### src/rtl/cpu_decode_issue.sv
// cpu_decode_issue: holds one instruction, issues its micro-steps to execute, and stalls stack
// readers on a pending-stack-op scoreboard. Define CPU_DECODE_SKID_EN for a one-entry input skid.
module cpu_decode_issue #(
  parameter int IW       = 48,
  parameter int PCW      = 32,
  parameter int SPW      = 11,
  parameter int PEND_MAX = 7,
  parameter int PW       = $clog2(PEND_MAX + 1)
) (
  input  logic           clk,
  input  logic           rst_b,
  input  logic           in_valid_1a,
  output logic           in_ready_1a,
  input  logic [IW-1:0]  instruction_1a,
  input  logic [PCW-1:0] pc_1a,
  input  logic [2:0]     steps_1a,
  input  logic [1:0]     pops_1a,
  input  logic [2:0]     pushes_1a,
  input  logic [1:0]     topn_src_1a,
  input  logic           kill_4a,
  input  logic           st_retire_5a,
  input  logic [SPW-1:0] st_saved_sp_3a,
  output logic           out_valid_2a,
  input  logic           out_ready_2a,
  output logic [IW-1:0]  instruction_2a,
  output logic [PCW-1:0] pc_2a,
  output logic [7:0]     opcode_2a,
  output logic [2:0]     step_2a,
  output logic           last_2a,
  output logic           js_mode_2a,
  output logic [SPW-1:0] top_n_offset_2a,
  output logic [PW-1:0]  pending_2a,
  output logic           stall_2a,
  output logic           err_underflow
);

  typedef struct packed {
    logic [IW-1:0]  instr;
    logic [PCW-1:0] pc;
    logic [2:0]     steps;
    logic [1:0]     pops;
    logic [2:0]     pushes;
    logic [1:0]     topn;
  } op_t;

  typedef enum logic {EMPTY, HOLD} state_t;

  localparam logic [1:0] TOPN_NONE   = 2'd0;
  localparam logic [1:0] TOPN_CONST  = 2'd1;
  localparam logic [1:0] TOPN_IMM    = 2'd2;
  localparam logic [1:0] TOPN_IMMREG = 2'd3;

  state_t         state_q;
  op_t            op_q;
  logic [2:0]     step_q;
  logic [PW-1:0]  pend_q;
  logic           err_q;

  op_t            in_op;
  op_t            load_op;
  logic           hold, stack_eff, hazard, fire, last_step, last_fire, hold_free;
  logic           accept, load, sb_inc;
  logic [SPW-1:0] imm;

  assign in_op = '{instr: instruction_1a, pc: pc_1a, steps: steps_1a, pops: pops_1a,
                   pushes: pushes_1a, topn: topn_src_1a};

  assign hold      = (state_q == HOLD);
  assign stack_eff = (op_q.pops != 2'd0) || (op_q.pushes != 3'd0);
  // Only step 0 can be blocked: later steps of an issued instruction never wait on the stack.
  assign hazard    = hold && (step_q == 3'd0) &&
                     (((pend_q != '0) && ((op_q.pops != 2'd0) || (op_q.topn == TOPN_IMMREG))) ||
                      ((pend_q == PW'(PEND_MAX)) && stack_eff));
  assign out_valid_2a = hold && !hazard;
  assign fire      = out_valid_2a && out_ready_2a;
  assign last_step = (step_q == op_q.steps);
  assign last_fire = fire && last_step;
  assign hold_free = !hold || last_fire;
  assign accept    = in_valid_1a && in_ready_1a;
  assign sb_inc    = fire && (step_q == 3'd0) && stack_eff;

`ifdef CPU_DECODE_SKID_EN
  logic skid_vld_q, in_rdy_q;
  op_t  skid_q;

  // Ready is registered skid-empty so out_ready_2a never reaches in_ready_1a combinationally.
  assign in_ready_1a = in_rdy_q && !kill_4a;
  assign load        = !kill_4a && hold_free && (skid_vld_q || accept);
  assign load_op     = skid_vld_q ? skid_q : in_op;

  always_ff @(posedge clk or negedge rst_b) begin
    if (!rst_b) begin
      skid_vld_q <= 1'b0;
      skid_q     <= '0;
      in_rdy_q   <= 1'b0;
    end else if (kill_4a) begin
      skid_vld_q <= 1'b0;
      in_rdy_q   <= 1'b1;
    end else if (accept && (skid_vld_q || !hold_free)) begin
      skid_vld_q <= 1'b1;
      skid_q     <= in_op;
      in_rdy_q   <= 1'b0;
    end else if (skid_vld_q && hold_free) begin
      skid_vld_q <= 1'b0;
      in_rdy_q   <= 1'b1;
    end else begin
      in_rdy_q   <= !skid_vld_q;
    end
  end
`else
  // Gated by rst_b so every output reads 0 while reset is held.
  assign in_ready_1a = rst_b && !kill_4a && hold_free;
  assign load        = accept;
  assign load_op     = in_op;
`endif

  always_ff @(posedge clk or negedge rst_b) begin
    if (!rst_b) begin
      state_q <= EMPTY;
      op_q    <= '0;
      step_q  <= 3'd0;
    end else if (kill_4a) begin
      state_q <= EMPTY;
      step_q  <= 3'd0;
    end else if (load) begin
      state_q <= HOLD;
      op_q    <= load_op;
      step_q  <= 3'd0;
    end else if (last_fire) begin
      state_q <= EMPTY;
      step_q  <= 3'd0;
    end else if (fire) begin
      step_q  <= step_q + 3'd1;
    end
  end

  // Issue and retire in the same cycle cancel, even at zero.
  always_ff @(posedge clk or negedge rst_b) begin
    if (!rst_b) begin
      pend_q <= '0;
      err_q  <= 1'b0;
    end else if (sb_inc && !st_retire_5a) begin
      pend_q <= pend_q + PW'(1);
    end else if (!sb_inc && st_retire_5a) begin
      if (pend_q == '0) err_q  <= 1'b1;
      else              pend_q <= pend_q - PW'(1);
    end
  end

  assign imm = SPW'(op_q.instr[10:0]);

  always_comb begin
    top_n_offset_2a = '0;
    case (op_q.topn)
      TOPN_NONE:   top_n_offset_2a = '0;
      TOPN_CONST:  top_n_offset_2a = SPW'(1);
      TOPN_IMM:    top_n_offset_2a = imm;
      TOPN_IMMREG: top_n_offset_2a = st_saved_sp_3a - imm;
      default:     top_n_offset_2a = '0;
    endcase
  end

  assign instruction_2a = op_q.instr;
  assign pc_2a          = op_q.pc;
  assign opcode_2a      = op_q.instr[IW-1:IW-8];
  assign step_2a        = step_q;
  assign last_2a        = hold && last_step;
  assign js_mode_2a     = op_q.pc[0];
  assign pending_2a     = pend_q;
  assign stall_2a       = hold && (hazard || !out_ready_2a);
  assign err_underflow  = err_q;

endmodule

### config.mk
export PLATFORM = ihp-sg13g2
export DESIGN_NAME = cpu_decode_issue
export DESIGN_NICKNAME = d
export VERILOG_FILES = /design/src/rtl/cpu_decode_issue.sv
export SDC_FILE = /design/constraint.sdc
export NUM_CORES = 1
export LEC_CHECK = 0
export BUFFER_PORTS_ARGS = -buffer_cell sg13g2_buf_2
export CAP_MARGIN = 10
export CORE_MARGIN = 20
export CORE_UTILIZATION = 27
export CTS_CLUSTER_SIZE = 5
export DETAILED_ROUTE_END_ITERATION = 8
export PLACE_DENSITY = 0.6
export SLEW_MARGIN = 20
export SYNTH_ARGS = -nofsm -noshare
export SYNTH_HDL_FRONTEND = slang
export SYNTH_SLANG_ARGS = --single-unit
### constraint.sdc
create_clock -name clk -period 1.4 [get_ports clk]
set_input_delay 0.14 -clock clk [delete_from_list [all_inputs] [get_ports clk]]
set_output_delay 0.14 -clock clk [all_outputs]
set_load 0.01 [all_outputs]
==> results.toml, run 1 <==
[run_status]
outcome = "finished, violations left"
violations_in_the_final_reports = "max-fanout violations, negative setup slack"

[power_and_ir_drop]
vdd_drop_max_v = 0.004662
power_per_cell_area_mw_per_mm2 = 714.6
leakage_nw = 1456

[worst_hold_path]
hp-class = "in2reg"
worst_hold_startpoint = "pc_1a[17]"
timing.hold.worst_path_depth = 2
min_to = "pc_2a[17]"

[setup_path]
cp_cell_sequence = "nor2b_2 > a221oi_1 > a21o_1 > o21ai_1 > and2_2 > mux2_1 > mux2_1 > buf_2"
regToRegEndpoint = "instruction_2a[43]"
setup.worst_path.start = "instruction_2a[0]"
total_buffers_and_inverters_traversed_by_the_critical_path = 1
critical_path_depth = 8
critical_path.max_stage_delay_ps = 190
path_delay_family = "compound AO/OA/AOI/OAI gates"
reg2regPathDepth = 12
setup.worst_path.class = "reg2out"
worst-endpoint-arrival_ps = 1560
critical_path.slowest_cell = "dfrbpq_2"
timing.reg2reg.setup_slack_ps = -90
startpoint_of_the_most_critical_register_to_register_path = "op_q[2]"
cp_data_required_time_ps = 1260
cp_max_fo = 4
start_kind = "flip-flop"
crit_path_end_kind = "output port"
cp_common_cell = "mux2_1"

[placed_design]
port_buffers = 217
detailed_place_hpwl_mm = 18.20
dpl_cell_area_sq_mm = 0.01118
gpl_wtd_cong = 0.5967
dpl.cell_count = 686

[yosys]
post_synth_inst_count = 493
synth_xor_area_share_pct = 1.664
postSynthRegisterBits = 98
netlist-cell-type-count = 35
syn_area_sq_mm = 0.009593
synth_compound_gate_area_share_pct = 5.409
basic_gate_share_of_the_synthesized_area_counting_and_or_nand_and_nor_cells_pct = 11.06
combinational_family_with_the_most_area_after_synthesis = "multiplexers"
syn-num-nets = 600
share_of_synthesized_area_spent_on_multiplexers_pct = 18.35
syn_area_per_cell_sq_um = 19.46
synth_seq_area_share_pct = 50.05
yosys_warning_count = 1
ys_flop_type = "dfrbpq_1"

[clock_network]
number_of_buffers_created_by_cts = 17
clk_path_buf_depth = 2
clk-insertion-delay-late_ps = 310
cts_num_sinks = 98
cts_max_level = 4
cts-root-buf = "buf_8"
cts.reportedPaths.clkPinSlew_ps = 30
tritoncts_clock_tree = "done"

[sta]
grt_setup_unrepaired = "yes"
finalWorstSetupSlack_ps = -299.6
timing.final.max_slew_violations = 0
hold_viol = 0
maxSlewHeadroom_pct = 89.63
period_share_pct = 121.4
timing.final.setup_violations = 65
fmaxAchievable_mhz = 588.4
layout_min_cycle_time_ps = 1700
worst_pin_slew_ps = 260.0
fin_skew_ps = 12.89
drv_fanout = 1

[floorplanning]
die-height_um = 228.5
fp-row-count = 49
coreArea_sq_mm = 0.03485
design.die.area_sq_mm = 0.05221
effective_utilization_at_floorplan_pct = 27.52
die_x_um = 228.5
floorplan.tapcells = 0
io-pin-count = 218

[final_layout]
layoutNonFillerInstCount = 785
antennaDiodeCount = 0
post_layout_net_count = 880
fraction_of_layout_cells_with_a_size_suffix_above_1_pct = 39.36
area_growth_syn_to_layout_pct = 42.39
finalCoreUtilization_pct = 39.19
postLayoutCellArea_sq_mm = 0.01366

[drt]
routed_wl_mm = 22.96
ant_nets = 0
routed_via_density = 5.247
remaining_drc_errors = 0
detailedRoute.firstIterationViolations = 190
firstDrtPassIters = 4
wl_per_cell_um = 29.25
detailroute.via_count = 4119

[grt]
grt_max_degree = 17
grt_antenna_before_repair = 0
grt_remaining_overflow = 0
global_route_wire_length_before_repair_mm = 32.11
number_of_global_route_vias_before_repair = 4249
grt_overall_usage_pct = 5.629

[flow_run]
cap_violations = 0
[worst register-to-register path: cells and delay by family, from the launching register on]
| kind | cells | stage delay [ps] |
|---|---|---|
| compound gates | 2 | 260 |
| buf+inv | 5 | 420 |
| flops | 1 | 180 |
| mux | 1 | 150 |
| simple gates | 4 | 390 |
[cells in the mapped netlist (8+ instances only)]
cell type | instances | area, sq um
nor2_1 | 10 | 72.58
mux2_1 | 97 | 1760
a21oi_1 | 14 | 127.0
buf_1 | 97 | 704.0
nor2b_1 | 13 | 117.9
buf_16 | 10 | 453.6
nand2_1 | 19 | 137.9
nor3_1 | 8 | 72.58
dfrbpq_1 | 98 | 4801
nand2b_1 | 19 | 172.4
inv_1 | 14 | 76.20
nand3_1 | 9 | 81.65
and2_1 | 13 | 117.9
a21o_1 | 9 | 114.3
o21ai_1 | 17 | 154.2
[cell usage in the layout, fill, tap and decap left out, drive strengths merged]
| cell | count |
|---|---|
| buf | 339 |
| dfrbpq | 98 |
| mux2 | 97 |
| dlygate4sd3 | 49 |
| inv | 29 |
| nand2 | 19 |
| nand2b | 19 |
| o21ai | 17 |
| a21oi | 14 |
| nor2b | 13 |
| and2 | 13 |
| nor2 | 12 |
| a21o | 11 |
| nor3 | 10 |
| nand3 | 9 |
| xor2 | 6 |
| a221oi | 5 |
| xnor2 | 5 |
| or4 | 4 |
| nand4 | 4 |
| and3 | 4 |
| or3 | 2 |
| a22oi | 2 |
| nor4 | 2 |
| and4 | 1 |
| or2 | 1 |
[power breakdown]
group / switching (mW) / internal, mW
logic: 0.976 / 1.32
registers: 0.284 / 4.59
clock network: 0.855 / 1.74
total: 2.11 / 7.64
[how the worst max path moves through the flow]
stage / end / slack, ps
2_1_floorplan: op_q[1] / -30
3_3_place_gp: op_q[4] / -80
3_5_place_dp: instruction_2a[29] / -310
4_1_cts: top_n_offset_2a[7] / -330
5_1_grt: top_n_offset_2a[10] / -450
6_report: top_n_offset_2a[7] / -300
[timing repair]
item / CTS / global route
pin swaps: 18 / 18
setup endpoints to repair: 98 / 70
resized for setup: 39 / 40
endpoints found under the hold margin: 0 / 49
hold buffers: 0 / 49
setup buffers: 11 / 15
[metal layers]
layer | global-route usage [%] | routed length, um | vias to the layer above
Metal5 | 0 | 0 | -
Metal3 | 9.131 | 10110 | 46
Metal4 | 0 | 194 | 0
Metal2 | 13.89 | 12660 | 1830
Metal1 | - | - | 2243
[state kept, by name, summed over array words and instances, names as in the netlist]
register        cells
op_q               10
pc_2a              32
err_underflow       1
instruction_2a     48
step_2a             3
pending_2a          3
hold                1
[kinds of logic after synthesis]
logic type,after synthesis
xor+xnor,11
buf+inv,125
compound gates,49
simple gates,113
flops,98
mux,97
[layout make-up]
class / instances / area, sq um
clock buffer: 17 / 749.3
clock inverter: 14 / 76.20
fill: 2117 / 21190
inverter: 15 / 87.09
multi-input combinational: 270 / 3563
sequential: 98 / 4819
timing repair buffer: 371 / 4364
[metrics by stage]
stage / power (mW) / TNS, ps / hold WS, ps / setup slack [ps]
2_1_floorplan: 6.186 / -2800 / 237.0 / -32.02
3_5_place_dp: 6.960 / -8202 / 288.1 / -306.4
6_report: 9.760 / -4572 / 29.89 / -299.6
5_1_grt: 10.20 / -10700 / 2.988 / -453.2
3_3_place_gp: 6.941 / -3962 / 278.1 / -78.64
4_1_cts: 9.690 / -4695 / 4.492 / -329.2
Note: power is estimated with default switching activity, not from simulation.
==> run 2, diff against run 1 <==
- SKIP_CTS_REPAIR_TIMING: unset -> 1
- SLEW_MARGIN: 20 -> 15
==> run 2 against run 1 <==
The run still ends with max-fanout violations, negative setup slack unresolved. Sequential share of layout area grew 0.23 points. Clock-buffer cell count is the same. Cell count shrank 1.1%. Fmax grew 0.84%. Wire length shrank 0.97%. First-iteration DRC count grew 3.2%. Combinational power is essentially flat. Via count shrank 2.0%. Register-to-register slack lost 60 ps. Non-clock buffer count shrank 9. Sequential cell count is the same. Critical endpoint unchanged. Largest cell class unchanged. Highest routed layer unchanged.
==> results.toml, run 2 (synthesis results as in run 1) <==
[sta]
setup_tns_ps = -5482
fin_skew_ps = 12.87
timing.final.setup_violations = 48
finalWorstSetupSlack_ps = -285.4
worst_pin_slew_ps = 262.5
timing.final.max_slew_violations = 0
grt_setup_unrepaired = "yes"
hold_viol = 0
period_share_pct = 120.4
maxSlewHeadroom_pct = 89.53
fmaxAchievable_mhz = 593.3
drv_fanout = 1
layout_min_cycle_time_ps = 1685

[drt]
metal3_length_mm = 10.04
remaining_drc_errors = 0
routed_via_density = 5.202
detailroute.via_count = 4037
firstDrtPassIters = 4
detailedRoute.firstIterationViolations = 196
routed_wl_mm = 22.74
metal4WireLength_um = 140
wl_per_cell_um = 29.30
ant_nets = 0
routedLengthmetal2_mm = 12.56

[final_layout]
fraction_of_layout_cells_with_a_size_suffix_above_1_pct = 38.14
largest_register_ff_count = 48
area_growth_syn_to_layout_pct = 41.23
layoutNonFillerInstCount = 776
postLayoutCellArea_sq_mm = 0.01355
final_common_cell = "buf_2"
antennaDiodeCount = 0
post_layout_net_count = 871
mostFrequentLayoutCells = "buf_2 (226), mux2_1 (97), dfrbpq_1 (92), buf_1 (61), dlygate4sd3_1 (49)"

[clock_network]
tritoncts_clock_tree = "done"
clk-insertion-delay-late_ps = 310
clk_path_buf_depth = 2
cts_num_sinks = 98
cts.reportedPaths.clkPinSlew_ps = 30
cts-root-buf = "buf_8"
cts_max_level = 4
number_of_buffers_created_by_cts = 17

[floorplanning]
floorplan.tapcells = 0
die_x_um = 228.5
fp-row-count = 49
io-pin-count = 218
die-height_um = 228.5
effective_utilization_at_floorplan_pct = 27.52
design.die.area_sq_mm = 0.05221
coreArea_sq_mm = 0.03485

[worst_hold_path]
hp-class = "in2reg"

[grt]
grt_remaining_overflow = 0
grt_max_degree = 17
grt_antenna_before_repair = 0
global_route_wire_length_before_repair_mm = 31.52
number_of_global_route_vias_before_repair = 4205
grt_overall_usage_pct = 5.533

[setup_path]
start_kind = "flip-flop"
critical_path.slowest_cell = "dfrbpq_2"
cp_data_required_time_ps = 1260
cp_cell_sequence = "nor2b_2 > a221oi_1 > a21o_2 > o21ai_1 > and2_2 > mux2_1 > mux2_1 > buf_2"
timing.reg2reg.setup_slack_ps = -150
cp_max_fo = 4
setup.worst_path.class = "reg2out"
critical_path.max_stage_delay_ps = 190
crit_path_end_kind = "output port"
path_delay_family = "compound AO/OA/AOI/OAI gates"
total_buffers_and_inverters_traversed_by_the_critical_path = 1
worst-endpoint-arrival_ps = 1550
cp_common_cell = "mux2_1"

[power_and_ir_drop]
total_power_mw = 9.721
vdd_drop_max_v = 0.004827
power_per_cell_area_mw_per_mm2 = 717.5
leakage_nw = 1460

[placed_design]
port_buffers = 217
dpl.cell_count = 686
detailed_place_hpwl_mm = 18.20
dpl_cell_area_sq_mm = 0.01118
gpl_wtd_cong = 0.5967

[run_status]
outcome = "finished, violations left"
violations_in_the_final_reports = "max-fanout violations, negative setup slack"

[flow_run]
cap_violations = 0
## run 2: cell count changes in the layout (fill, tap and decap cells not counted), moves of 2 or more
cell | before | now
a21oi_1 | 11 | 13
a21oi_2 | 3 | 1
buf_2 | 232 | 226
buf_8 | 13 | 9
dfrbpq_1 | 88 | 92
dfrbpq_2 | 10 | 6
## run 2: cell type report
cell class	count	area, sq um
multi-input cells	270	3556
clock inverters	14	76.20
repair buffers	362	4267
inverters	15	87.09
fillers	2125	21300
flip-flops and latches	98	4812
clock buffers	17	749.3
## run 2: where the power goes
| group | internal [mW] | switching, mW |
|---|---|---|
| combinational | 1.29 | 0.967 |
| clock | 1.74 | 0.859 |
| sequential | 4.58 | 0.275 |
## run 2: metrics by stage
step	utilization [%]	hold slack (ps)	setup slack [ps]
2_1_floorplan	-	237.0	-32.02
3_3_place_gp	32.04	278.1	-78.64
3_5_place_dp	32.08	288.1	-306.4
4_1_cts	34.45	2.132	-389.4
5_1_grt	38.87	2.988	-428.4
6_report	38.87	30.03	-285.4
## run 2: path summary, 6_finish.rpt
kind	from	end	cells past startpoint
setup / recovery	instruction_2a[0]	top_n_offset_2a[7]	8
hold / removal	pc_1a[17]	pc_2a[17]	2
setup reg to reg	op_q[4]	instruction_2a[34]	12
hold reg to reg	err_underflow	err_underflow	1
max in group asynchronous	rst_b	instruction_2a[30]	4
min in group asynchronous	rst_b	pc_2a[9]	2
## run 2: metal layers
| metal | vias to the layer above | track usage (%) | part of all wire, % |
|---|---|---|---|
| Metal5 | - | 0 | 0 |
| Metal1 | 2225 | - | - |
| Metal3 | 28 | 9.071 | 44 |
| Metal2 | 1784 | 13.53 | 55 |
| Metal4 | 0 | 0 | 0.62 |
==> run 3, diff against run 2 <==
- ABC_AREA: unset -> 1
- CORE_UTILIZATION: 27 -> 45
- PLACE_DENSITY: 0.6 -> 0.88
==> run 3 against run 2 <==
Sequential cell count unchanged. Clock power decreased by 2%. Synthesized area decreased by 6.4%. Synthesized cell count decreased by 6.1%. The flow still finishes with violations (max-fanout violations, negative setup slack). Combinational power decreased by 11%. Global-route usage increased by 2.3 points. Critical endpoint is now top_n_offset_2a[9]. Clock skew decreased by 4.3 ps. Die area decreased by 37%. Sequential power about the same. Via count decreased by 5.2%. Clock-buffer cell count unchanged. Highest routed layer is now Metal5. Power decreased by 3.2%.
==> results.toml, run 3 <==
[run_status]
outcome = "finished, violations left"
violations_in_the_final_reports = "max-fanout violations, negative setup slack"

[floorplanning]
die-height_um = 181.2
fp-row-count = 36
design.die.area_sq_mm = 0.03284
io-pin-count = 218
floorplan.tapcells = 0
effective_utilization_at_floorplan_pct = 46.89
die_x_um = 181.2
coreArea_sq_mm = 0.01914

[setup_path]
startpoint_of_the_most_critical_register_to_register_path = "pending_2a[1]"
timing.reg2reg.setup_slack_ps = -190
cp_max_fo = 3
setup.worst_path.start = "instruction_2a[2]"
reg2regPathDepth = 15
start_kind = "flip-flop"
setup.worst_path.class = "reg2out"
crit_path_end_kind = "output port"
worst-endpoint-arrival_ps = 1630
cp_data_required_time_ps = 1260

[sta]
grt_setup_unrepaired = "yes"
drv_fanout = 1
setup_tns_ps = -11430
finalWorstSetupSlack_ps = -368.3
worst_pin_slew_ps = 232.1
hold_viol = 0
maxSlewHeadroom_pct = 90.74
layout_min_cycle_time_ps = 1768
period_share_pct = 126.3
hold_ws_ps = 28.92
fmaxAchievable_mhz = 565.5
fin_skew_ps = 8.597
timing.final.setup_violations = 100
timing.final.max_slew_violations = 0

[power_and_ir_drop]
power.net_switching_mw = 2.059
share_clk_of_total_power_pct = 27.2
vdd_drop_max_v = 0.01710
total_power_mw = 9.414
seq_power_share_pct = 51.4
power.switching_fraction_pct = 21.87
logic_pwr_share_pct = 21.4
power_per_cell_area_mw_per_mm2 = 793.0
internal-power_mw = 7.354
leakage_nw = 574.3

[final_layout]
final_common_cell = "buf_2"
layoutNonFillerInstCount = 690
mostFrequentLayoutCells = "buf_2 (223), dfrbpq_1 (92), mux2_1 (80), buf_1 (49), inv_1 (34)"
postLayoutCellArea_sq_mm = 0.01187
antennaDiodeCount = 0
fraction_of_layout_cells_with_a_size_suffix_above_1_pct = 45.07
area_of_the_multi_input_gates_sq_mm = 0.003050
largest_register_ff_count = 48
sequential_standard_cell_area_sq_mm = 0.004812
fillCellCount = 878
area_growth_syn_to_layout_pct = 32.29
post_layout_net_count = 785
finalCoreUtilization_pct = 62.03

[placed_design]
port_buffers = 217
dpl_cell_area_sq_mm = 0.01040
dpl.cell_count = 642
detailed_place_hpwl_mm = 16.89
gpl_wtd_cong = 0.6274
placement.setup.worst_slack_ps = -221.2

[yosys]
post-synth-top-count-cell = "dfrbpq_1"
ys_top_cells_by_area = "dfrbpq_1 (53%), mux2_1 (16%), buf_1 (7.1%)"
synth.cells.most_frequent = "dfrbpq_1 (98), buf_1 (88), mux2_1 (80)"
synth.largest_area_cell = "dfrbpq_1"
netlist-cell-type-count = 28
syn_area_sq_mm = 0.008974
syn_area_per_cell_sq_um = 19.38
syn-num-nets = 570
post_synth_inst_count = 463
synth_seq_area_share_pct = 53.50
postSynthRegisterBits = 98
synthDominantCellAreaShare_pct = 53.50
yosys_warning_count = 1
ys_flop_type = "dfrbpq_1"

[clock_network]
cts_max_level = 4
cts.reportedPaths.clkPinSlew_ps = 30
cts-root-buf = "buf_8"
number_of_buffers_created_by_cts = 17
cts_num_sinks = 98
tritoncts_clock_tree = "done"
clk-insertion-delay-late_ps = 290
clk_path_buf_depth = 2

[drt]
routed_via_density = 5.548
firstDrtPassIters = 4
routed_wl_mm = 20.95
wl_per_cell_um = 30.37
ant_nets = 0
remaining_drc_errors = 0
detailedRoute.firstIterationViolations = 194
detailroute.via_count = 3828

[grt]
grt_overall_usage_pct = 7.875
number_of_global_route_vias_before_repair = 3937
global_route_wire_length_before_repair_mm = 28.92
grt_max_degree = 17
grt_remaining_overflow = 0
grt_antenna_before_repair = 0

[worst_hold_path]
worst_hold_startpoint = "instruction_1a[3]"
hp-class = "in2reg"
timing.hold.worst_path_depth = 3

[flow_run]
cap_violations = 0
run 3: power by group through the flow:
stage	registers, mW	logic [mW]	clock network, mW
CTS	4.83	1.89	2.61
floorplan	4.77	1.17	0
global route	4.89	2.17	2.71
global placement	4.83	1.82	0
finish	4.84	2.02	2.56
detailed placement	4.85	1.89	0
run 3: per-layer routing:
metal,vias up,GRT usage (%),wire length (um)
Metal1,1976,-,-
Metal5,-,0,131
Metal3,89,12.67,8849
Metal4,10,0,418
Metal2,1753,19.60,11550
run 3: logic make-up (layout without fill, tap and decap cells):
kind of cell | Yosys count | after routing | synth area share (%)
buffers and inverters | 125 | 352 | 13.59
and+or+nand+nor | 107 | 107 | 10.53
DFF | 98 | 98 | 53.50
AOI/OAI and AO/OA | 41 | 41 | 4.265
xor gates and xnor gates | 12 | 12 | 1.941
muxes | 80 | 80 | 16.17
run 3: worst paths after layout:
path | to
worst max-delay path | top_n_offset_2a[9]
worst min-delay path | instruction_2a[3]
worst max register to register | pc_2a[9]
worst min register to register | err_underflow
max in group asynchronous | instruction_2a[4]
min in group asynchronous | instruction_2a[32]
run 3: area by class of cell:
| class | count | area share [%] |
|---|---|---|
| Timing Repair Buffer | 296 | 25.60 |
| Clock inverter | 14 | 0.6419 |
| Multi-Input combinational cell | 240 | 25.69 |
| Inverter | 25 | 1.223 |
| Sequential cell | 98 | 40.53 |
| Clock buffer | 17 | 6.312 |
run 3: worst max-delay path, cell delays in order, from the launching register on:
cell	delay, ps
dfrbpq_2	190
xnor2_1	90
nor2b_2	140
nor2b_2	40
nand2_2	30
nand3_1	90
buf_1	100
nand2_2	40
nand2_2	40
nand3_1	50
nand3_1	140
nand2_2	70
nand2_2	60
nand2_2	30
nand3_1	70
nand2_1	50
buf_2	90
